--- src/rtl/pool_if.sv ---
// Handshake bundle for pool_ctrl: job control, pixel input stream, pooled result stream.
// The master modport drives jobs and pixels; the slave modport is the controller side.
interface pool_if #(
  parameter int unsigned DATA_W = 16
);
  logic              start;
  logic              busy;
  logic              done;
  logic              in_valid;
  logic              in_ready;
  logic [DATA_W-1:0] in_data;
  logic              out_valid;
  logic              out_ready;
  logic [DATA_W-1:0] out_data;
  logic [7:0]        out_ch;

  modport master (
    output start, in_valid, in_data, out_ready,
    input  busy, done, in_ready, out_valid, out_data, out_ch
  );

  modport slave (
    input  start, in_valid, in_data, out_ready,
    output busy, done, in_ready, out_valid, out_data, out_ch
  );
endinterface

--- src/rtl/pool_ctrl.sv ---
// pool_ctrl: averages CHANNELS consecutive 8x8 windows (64 beats each) from a pixel stream
// and emits one result per channel on a valid/ready output.
// Optional macro POOL_ROUND_EN: round-half-up ((sum + 32) >> 6) instead of truncation.
module pool_ctrl #(
  parameter int unsigned CHANNELS = 4,
  parameter int unsigned DATA_W   = 16
) (
  input logic   clk,
  input logic   rst,
  pool_if.slave bus
);

  localparam int unsigned AccW   = DATA_W + 6;
  localparam logic [7:0]  LastCh = 8'(CHANNELS - 1);

  typedef enum logic [1:0] {StIdle, StAccum, StOut, StDone} state_e;

  state_e            state_q;
  logic [AccW-1:0]   acc_q;
  logic [5:0]        cnt_q;
  logic [7:0]        ch_q;
  logic [DATA_W-1:0] out_data_q;
  logic              busy_q, done_q, in_ready_q, out_valid_q;

  logic [AccW-1:0]   acc_sum;
  logic [AccW-1:0]   acc_rnd;
  logic [DATA_W-1:0] avg;

  // Running sum including the beat currently offered, and its scaled average.
  // 64 * max pixel + 32 still fits in AccW bits, so neither add can wrap.
  always_comb begin
    acc_sum = acc_q + AccW'(bus.in_data);
`ifdef POOL_ROUND_EN
    acc_rnd = acc_sum + AccW'(32);
`else
    acc_rnd = acc_sum;
`endif
    avg = acc_rnd[AccW-1:6];
  end

  // Controller FSM with all outputs registered.
  always_ff @(posedge clk or posedge rst) begin
    if (rst) begin
      state_q     <= StIdle;
      acc_q       <= '0;
      cnt_q       <= '0;
      ch_q        <= '0;
      out_data_q  <= '0;
      busy_q      <= 1'b0;
      done_q      <= 1'b0;
      in_ready_q  <= 1'b0;
      out_valid_q <= 1'b0;
    end else begin
      unique case (state_q)
        StIdle: begin
          if (bus.start) begin
            acc_q      <= '0;
            cnt_q      <= '0;
            ch_q       <= '0;
            busy_q     <= 1'b1;
            in_ready_q <= 1'b1;
            state_q    <= StAccum;
          end
        end
        StAccum: begin
          if (bus.in_valid) begin
            acc_q <= acc_sum;
            cnt_q <= cnt_q + 6'd1;
            if (cnt_q == 6'd63) begin
              out_data_q  <= avg;
              in_ready_q  <= 1'b0;
              out_valid_q <= 1'b1;
              state_q     <= StOut;
            end
          end
        end
        StOut: begin
          if (bus.out_ready) begin
            out_valid_q <= 1'b0;
            if (ch_q == LastCh) begin
              done_q  <= 1'b1;
              state_q <= StDone;
            end else begin
              ch_q       <= ch_q + 8'd1;
              acc_q      <= '0;
              cnt_q      <= '0;
              in_ready_q <= 1'b1;
              state_q    <= StAccum;
            end
          end
        end
        StDone: begin
          done_q  <= 1'b0;
          busy_q  <= 1'b0;
          state_q <= StIdle;
        end
        default: state_q <= StIdle;
      endcase
    end
  end

  assign bus.busy      = busy_q;
  assign bus.done      = done_q;
  assign bus.in_ready  = in_ready_q;
  assign bus.out_valid = out_valid_q;
  assign bus.out_data  = out_data_q;
  assign bus.out_ch    = ch_q;

endmodule

--- src/flat_wrapper.sv ---
// flat-port wrapper written by rule: the top's interface ports become plain ports
module pool_ctrl_flat 
#(
  parameter int unsigned CHANNELS = 4,
  parameter int unsigned DATA_W   = 16
)
  (clk, rst, bus_start, bus_in_valid, bus_in_data, bus_out_ready, bus_busy, bus_done, bus_in_ready, bus_out_valid, bus_out_data, bus_out_ch);
  pool_if #(.DATA_W(DATA_W)) bus_i ();
  input logic clk;
  input logic rst;
  input wire logic [$bits(bus_i.start)-1:0] bus_start;
  input wire logic [$bits(bus_i.in_valid)-1:0] bus_in_valid;
  input wire logic [$bits(bus_i.in_data)-1:0] bus_in_data;
  input wire logic [$bits(bus_i.out_ready)-1:0] bus_out_ready;
  output wire logic [$bits(bus_i.busy)-1:0] bus_busy;
  output wire logic [$bits(bus_i.done)-1:0] bus_done;
  output wire logic [$bits(bus_i.in_ready)-1:0] bus_in_ready;
  output wire logic [$bits(bus_i.out_valid)-1:0] bus_out_valid;
  output wire logic [$bits(bus_i.out_data)-1:0] bus_out_data;
  output wire logic [$bits(bus_i.out_ch)-1:0] bus_out_ch;
  assign bus_i.start = bus_start;
  assign bus_i.in_valid = bus_in_valid;
  assign bus_i.in_data = bus_in_data;
  assign bus_i.out_ready = bus_out_ready;
  assign bus_busy = bus_i.busy;
  assign bus_done = bus_i.done;
  assign bus_in_ready = bus_i.in_ready;
  assign bus_out_valid = bus_i.out_valid;
  assign bus_out_data = bus_i.out_data;
  assign bus_out_ch = bus_i.out_ch;
  pool_ctrl #(.CHANNELS(CHANNELS), .DATA_W(DATA_W)) u_core (.clk(clk), .rst(rst), .bus(bus_i));
endmodule
--- config.mk ---
export PLATFORM = ihp-sg13g2
export DESIGN_NAME = pool_ctrl_flat
export DESIGN_NICKNAME = d
export VERILOG_FILES = /design/src/rtl/pool_if.sv /design/src/rtl/pool_ctrl.sv /design/src/flat_wrapper.sv
export SDC_FILE = /design/constraint.sdc
export NUM_CORES = 1
export LEC_CHECK = 0
export BUFFER_PORTS_ARGS = -buffer_cell sg13g2_buf_4
export CAP_MARGIN = 15
export CORE_MARGIN = 18
export CORE_UTILIZATION = 60
export CTS_BUF_LIST = sg13g2_buf_16
export DETAILED_ROUTE_END_ITERATION = 10
export PLACE_DENSITY = 0.89
export SYNTH_ARGS = -nofsm -noshare
export SYNTH_HDL_FRONTEND = slang
export SYNTH_SLANG_ARGS = --single-unit
--- constraint.sdc ---
create_clock -name clk -period 5.7 [get_ports clk]
set_input_delay 0.57 -clock clk [delete_from_list [all_inputs] [get_ports clk]]
set_output_delay 0.57 -clock clk [all_outputs]
set_load 0.01 [all_outputs]
==> results of run 1 <==
## worst max-delay path, delay by kind of cell (launching register included)
family	cells	cell delay, ns
AOI/OAI and AO/OA	2	0.40
DFF	1	0.23
buffers and inverters	4	0.72
and+or+nand+nor	5	0.94
## cell type report
type,instances,area share
multi-input combinational,349,0.426
sequential,58,0.353
inverter,21,0.0142
clock inverter,6,0.00406
clock buffer,17,0.0958
timing repair buffer,71,0.107
## path summary, 6_finish.rpt
check	startpoint	to	slack (ns)	cells past startpoint
setup / recovery	u_core.state_q[1]	u_core.bus.out_data[0]	3.28	11
hold / removal	u_core.bus.out_data[7]	u_core.bus.out_data[7]	0.28	2
setup reg to reg	u_core.state_q[1]	u_core.bus.out_data[0]	3.28	11
hold reg to reg	u_core.bus.out_data[7]	u_core.bus.out_data[7]	0.28	2
max in group asynchronous	rst	u_core.acc_q[3]	4.53	4
min in group asynchronous	rst	u_core.bus.out_data[14]	0.60	2
## stage by stage
stage	power, mW	utilization	hold WS, ns
6_report	1.86	0.754	0.281
5_1_grt	1.96	0.754	0.300
4_1_cts	1.86	0.754	0.286
3_5_place_dp	1.26	0.679	0.280
3_3_place_gp	1.24	0.679	0.274
2_1_floorplan	1.14	-	0.268
## power groups by stage
stage | clock, mW | combinational, mW | sequential (mW)
floorplan | 0 | 0.396 | 0.744
global placement | 0 | 0.472 | 0.767
detailed placement | 0 | 0.491 | 0.772
CTS | 0.596 | 0.497 | 0.770
global route | 0.615 | 0.559 | 0.783
finish | 0.588 | 0.503 | 0.771
## sequential cells by signal (all words and copies together), names as in the netlist, 2 cells and up
name                 cells
u_core.state_q           2
u_core.acc_q            22
u_core.bus.out_data     16
u_core.cnt_q             6
u_core.bus.out_ch        8
## Yosys cell counts, drive strengths merged
library cell / n / area, um^2
nand4: 9 / 98.0
nor3: 13 / 125
nor4: 3 / 43.5
mux2: 3 / 54.4
buf: 31 / 238
and4: 3 / 43.5
and2: 13 / 118
and3: 1 / 12.7
a21oi: 26 / 236
nand2: 60 / 435
nand2b: 7 / 63.5
nor2: 43 / 312
a221oi: 8 / 116
nand3b: 7 / 88.9
nor2b: 4 / 36.3
o21ai: 61 / 553
inv: 21 / 114
a22oi: 9 / 97.6
xnor2: 25 / 363
xor2: 16 / 232
or2: 9 / 81.6
dfrbpq: 58 / 2840
a21o: 15 / 191
nand3: 14 / 127
## cells by family (layout without fill, tap and decap cells)
| family | Yosys count | after routing |
|---|---|---|
| flip-flops | 58 | 58 |
| buffers and inverters | 52 | 115 |
| multiplexers | 3 | 3 |
| AO/OA/AOI/OAI | 119 | 119 |
| XOR/XNOR | 41 | 41 |
| AND/OR/NAND/NOR | 186 | 186 |
## routing by layer
metal   part of all wire  vias up  wire (um)
Metal1                 -     1729          -
Metal2              0.52     1568       6470
Metal3              0.42      170       5220
Metal4             0.062        7        780
Metal5            0.0042        -         53
==> results.json, run 1 <==
{
  "layout_commonest_cell": "o21ai_1",
  "worst_path_largest_cell_delay_ns": 0.34,
  "crit_chain": "buf_1 > nor2b_1 > nand4_1 > o21ai_1 > nor2_1 > nand2_1 > buf_1 > buf_1 > buf_1 > nand2_1 > o21ai_1",
  "cp_slowest_cell": "o21ai_1",
  "multi_input_area_mm2": 0.00343,
  "fin_ws_ns": 3.28,
  "gp_congestion": 0.501,
  "drv_fanout": 1,
  "area_growth_pct": 21.6,
  "rsz0062_at_grt": "false",
  "synthSimpleGateAreaFrac": 0.239,
  "grt_max_degree": 17,
  "die_w_um": 141,
  "drive_gt1_frac": 0.128,
  "most-common-layout-cells": "o21ai_1 (61), nand2_1 (60), dfrbpq_1 (58)",
  "viasPerCell": 6.66,
  "finalSetupTns_ns": 0,
  "finalHoldViolCount": 0,
  "cts_sinks": 58,
  "antenna_cells": 0,
  "dpl_cell_area_mm2": 0.00725,
  "use_metal3": 0.132,
  "worst_pin_slew_ns": 0.519,
  "wire_per_inst_um": 24.0,
  "drt_iter0_drc": 233,
  "core_area_mm2": 0.0107,
  "clockBufferDepth": 2,
  "syn_avg_cell_area_um2": 14.4,
  "power_frac_clock": 0.316,
  "yosysUniqueCellTypes": 27,
  "drv_cap": 0,
  "synthCells": 459,
  "critical_path_class": "reg2reg",
  "grt_overflow_total": 0,
  "grtUsageTotal": 0.0910,
  "clock_latency_ns": 0.21,
  "io_buffers": 48,
  "slew_violations": 0,
  "p_leak_nw": 234,
  "p_int_mw": 1.34,
  "status": "finished, violations left",
  "rows": 27,
  "dieHeight_um": 141,
  "relSlewSlack": 0.793,
  "drc": 0,
  "switching_share": 0.280,
  "min_period_over_period": 0.425,
  "use_metal4": 0.00401,
  "synth-xor-area-share": 0.0899,
  "fillers": 445,
  "worstPathMaxFanout": 8,
  "dr.pass1.iters": 5,
  "ys_ff_latch": 58,
  "hp-class": "reg2reg",
  "start_kind": "flip-flop",
  "antenna_found_initial": 0,
  "sequentialPowerShare": 0.414,
  "power_switching_uw": 522,
  "violations": "fanout limit",
  "boundaryPins": 49,
  "design_area_mm2": 0.00805,
  "power.density_mw_per_mm2": 231,
  "ant_nets": 0,
  "finClkSkew_ns": 0.00829,
  "root_buffer": "buf_16",
  "cts-htree-levels": 4,
  "metal2_usage": 0.241,
  "synth_compound_area_frac": 0.180,
  "hpwlAfterDp_um": 9350,
  "cts_hold_buf": 0,
  "yosysWarnings": 1,
  "dp_worst_setup_slack_ns": 3.14,
  "end_kind": "flip-flop",
  "cts_buffers": 17,
  "setup_viol": 0,
  "cts_setup_buffers": 0,
  "grt.busiest_layer": "Metal2",
  "crit_arrival_ns": 2.49,
  "p_comb_frac": 0.270,
  "synth_nets": 480,
  "die-area_mm2": 0.0199,
  "tritoncts": "built",
  "final_cell_count_no_fill": 522,
  "clk_transition_reported_paths_ns": 0.02,
  "num_vias": 3474,
  "fin_crit_ns": 2.42,
  "seq_area_mm2": 0.00284,
  "nWellTaps": 0,
  "yosysSeqAreaShare": 0.429,
  "synth_area_mm2": 0.00662,
  "fmax_mhz": 413,
  "ir_drop_v": 0.00271,
  "path_common_cell": "buf_1",
  "synth_comb_area_leader": "simple AND/OR/NAND/NOR gates",
  "wirelength_um": 12500,
  "ctsResizeCount": 0,
  "start_util": 0.620,
  "fin_nets": 539,
  "muxShareOfSynthArea": 0.00822,
  "crit_required_ns": 5.77,
  "grt_pass1_vias": 3356,
  "grt_pass1_wl_um": 20600,
  "post-place-cells": 499
}
No activity file was read; power rests on OpenSTA's default activity.
==> inputs of run 2 (changes only) <==
--- a/config.mk
+++ b/config.mk
@@ -8,10 +8,10 @@
 export BUFFER_PORTS_ARGS = -buffer_cell sg13g2_buf_4
 export CAP_MARGIN = 15
 export CORE_MARGIN = 18
-export CORE_UTILIZATION = 60
+export CORE_UTILIZATION = 53
 export CTS_BUF_LIST = sg13g2_buf_16
 export DETAILED_ROUTE_END_ITERATION = 10
-export PLACE_DENSITY = 0.89
+export PLACE_DENSITY = 0.83
 export SYNTH_ARGS = -nofsm -noshare
 export SYNTH_HDL_FRONTEND = slang
 export SYNTH_SLANG_ARGS = --single-unit
==> constraint.sdc (replaced) <==
create_clock -name clk -period 2.1 [get_ports clk]
set_input_delay 0.21 -clock clk [delete_from_list [all_inputs] [get_ports clk]]
set_output_delay 0.21 -clock clk [all_outputs]
set_load 0.01 [all_outputs]
==> run 2 against run 1 <==
Critical path type unchanged. Clock power increased to 2.7 times the previous value. Wire length increased by 2.0%. Highest routed layer unchanged. Global-route usage decreased by 0.88 points. The run still ends with fanout limit unresolved. Critical endpoint is now u_core.bus.out_data[15]. Combinational power increased to 2.8 times the previous value. Design area increased by 1.7%.
==> results.json, run 2 (synthesis results as in run 1) <==
{
  "status": "finished, violations left",
  "violations": "fanout limit",
  "nWellTaps": 0,
  "dr.pass1.iters": 4,
  "end_kind": "flip-flop",
  "whs_ns": 0.196,
  "io_buffers": 48,
  "route.metal3.wl_um": 4960,
  "hpwlAfterDp_um": 9590,
  "setup_viol": 0,
  "cts_buffers": 17,
  "dieHeight_um": 148,
  "design_area_mm2": 0.00819,
  "die_w_um": 148,
  "drive_gt1_frac": 0.141,
  "die-area_mm2": 0.0218,
  "clockBufferDepth": 2,
  "ir_drop_v": 0.00754,
  "rsz0062_at_grt": "false",
  "finalHoldViolCount": 0,
  "start_kind": "flip-flop",
  "grt_max_degree": 17,
  "viasPerCell": 6.43,
  "root_buffer": "buf_16",
  "largest_reg_flops": 22,
  "drc": 0,
  "slew_violations": 0,
  "layout_commonest_cell": "o21ai_1",
  "most-common-layout-cells": "o21ai_1 (61), nand2_1 (60), dfrbpq_1 (58)",
  "gp_congestion": 0.463,
  "power.density_mw_per_mm2": 620,
  "wirelength_um": 12800,
  "worstPathMaxFanout": 5,
  "drt-metal2-wl_um": 7310,
  "fin_nets": 550,
  "fmax_mhz": 510,
  "clk_transition_reported_paths_ns": 0.02,
  "finalSetupTns_ns": 0,
  "grt_pass1_vias": 3390,
  "grt_pass1_wl_um": 20500,
  "hp-class": "in2reg",
  "crit_chain": "a22oi_1 > nor4_2 > o21ai_1 > a221oi_1 > buf_2 > a221oi_1 > nor3_2 > and4_1 > xnor2_1 > o21ai_1",
  "dpl_cell_area_mm2": 0.00736,
  "wl_metal4_um": 505,
  "grt_overflow_total": 0,
  "tritoncts": "built",
  "top_register": "u_core.acc_q",
  "critPathTopFamily": "compound AO/OA/AOI/OAI gates",
  "antenna_found_initial": 0,
  "rows": 29,
  "fin_crit_ns": 1.96,
  "antenna_cells": 0,
  "dp_worst_setup_slack_ns": 0.0683,
  "wire_per_inst_um": 24.0,
  "start_util": 0.543,
  "ant_nets": 0,
  "worst_path_largest_cell_delay_ns": 0.25,
  "relSlewSlack": 0.835,
  "fin_util": 0.671,
  "crit_required_ns": 2.18,
  "cp_slowest_cell": "nor4_2",
  "fin_ws_ns": 0.139,
  "critical_path_class": "reg2reg",
  "grtUsageTotal": 0.0822,
  "num_vias": 3426,
  "finClkSkew_ns": 0.00958,
  "clock_latency_ns": 0.21,
  "cts-htree-levels": 4,
  "min_period_over_period": 0.934,
  "drv_fanout": 1,
  "critPathBufInv": 1,
  "worst_pin_slew_ns": 0.413,
  "p_leak_nw": 314,
  "drv_cap": 0,
  "drt_iter0_drc": 308,
  "cts_sinks": 58,
  "boundaryPins": 49,
  "ctsResizeCount": 0,
  "crit_arrival_ns": 2.04,
  "area_growth_pct": 23.7,
  "core_area_mm2": 0.0122
}
[run 2: cell count changes in the layout (fill, tap and decap cells not counted)]
| cell | previous run | this run |
|---|---|---|
| buf_2 | 0 | 5 |
| buf_1 | 23 | 26 |
| buf_8 | 0 | 3 |
[run 2: per-layer routing]
layer   GRT usage  up-vias  share of wire
Metal4    0.00255        2          0.040
Metal5          0        -        0.00023
Metal2      0.228     1558           0.57
Metal1          -     1750              -
Metal3      0.113      116           0.39
[run 2: tightest hold or removal path: cells and delay by family]
family                 cells  cell delay, ns
buffers and inverters      1            0.07
AOI/OAI and AO/OA          1            0.04
and+or+nand+nor            1            0.05
[run 2: final cells by class]
class	instances	area (um^2)
sequential	58	2840
multi-input combinational	349	3430
inverter	21	114
fill	595	4020
clock buffer	17	771
clock inverter	6	32.7
timing repair buffer	82	1000
[run 2: metrics by stage]
| step | instances | total power [mW] |
|---|---|---|
| 6_report | 533 | 5.08 |
| 5_1_grt | 533 | 5.33 |
| 4_1_cts | 529 | 5.08 |
| 3_5_place_dp | 506 | 3.45 |
| 3_3_place_gp | 506 | 3.37 |
| 2_1_floorplan | 459 | 3.09 |
[run 2: path summary, 6_finish.rpt]
kind	startpoint	to	slack, ns	cells after the start
setup / recovery	u_core.acc_q[0]	u_core.bus.out_data[15]	0.14	10
hold / removal	bus_out_ready	u_core.state_q[0]	0.20	3
setup reg to reg	u_core.acc_q[0]	u_core.bus.out_data[15]	0.14	10
hold reg to reg	u_core.bus.out_data[14]	u_core.bus.out_data[14]	0.29	2
max in group asynchronous	rst	u_core.bus.out_data[7]	1.21	5
min in group asynchronous	rst	u_core.bus.out_data[10]	0.30	2
[run 2: what timing repair did]
| item | CTS | global route |
|---|---|---|
| setup buffers | 0 | 4 |
| endpoints found under the setup margin | 0 | 7 |
| hold buffers | 0 | 0 |
[run 2: power breakdown]
group,internal [mW],total (mW),switching (mW)
Clock,1.17,1.60,0.426
Combinational,0.587,1.39,0.801
Sequential,1.89,2.09,0.199
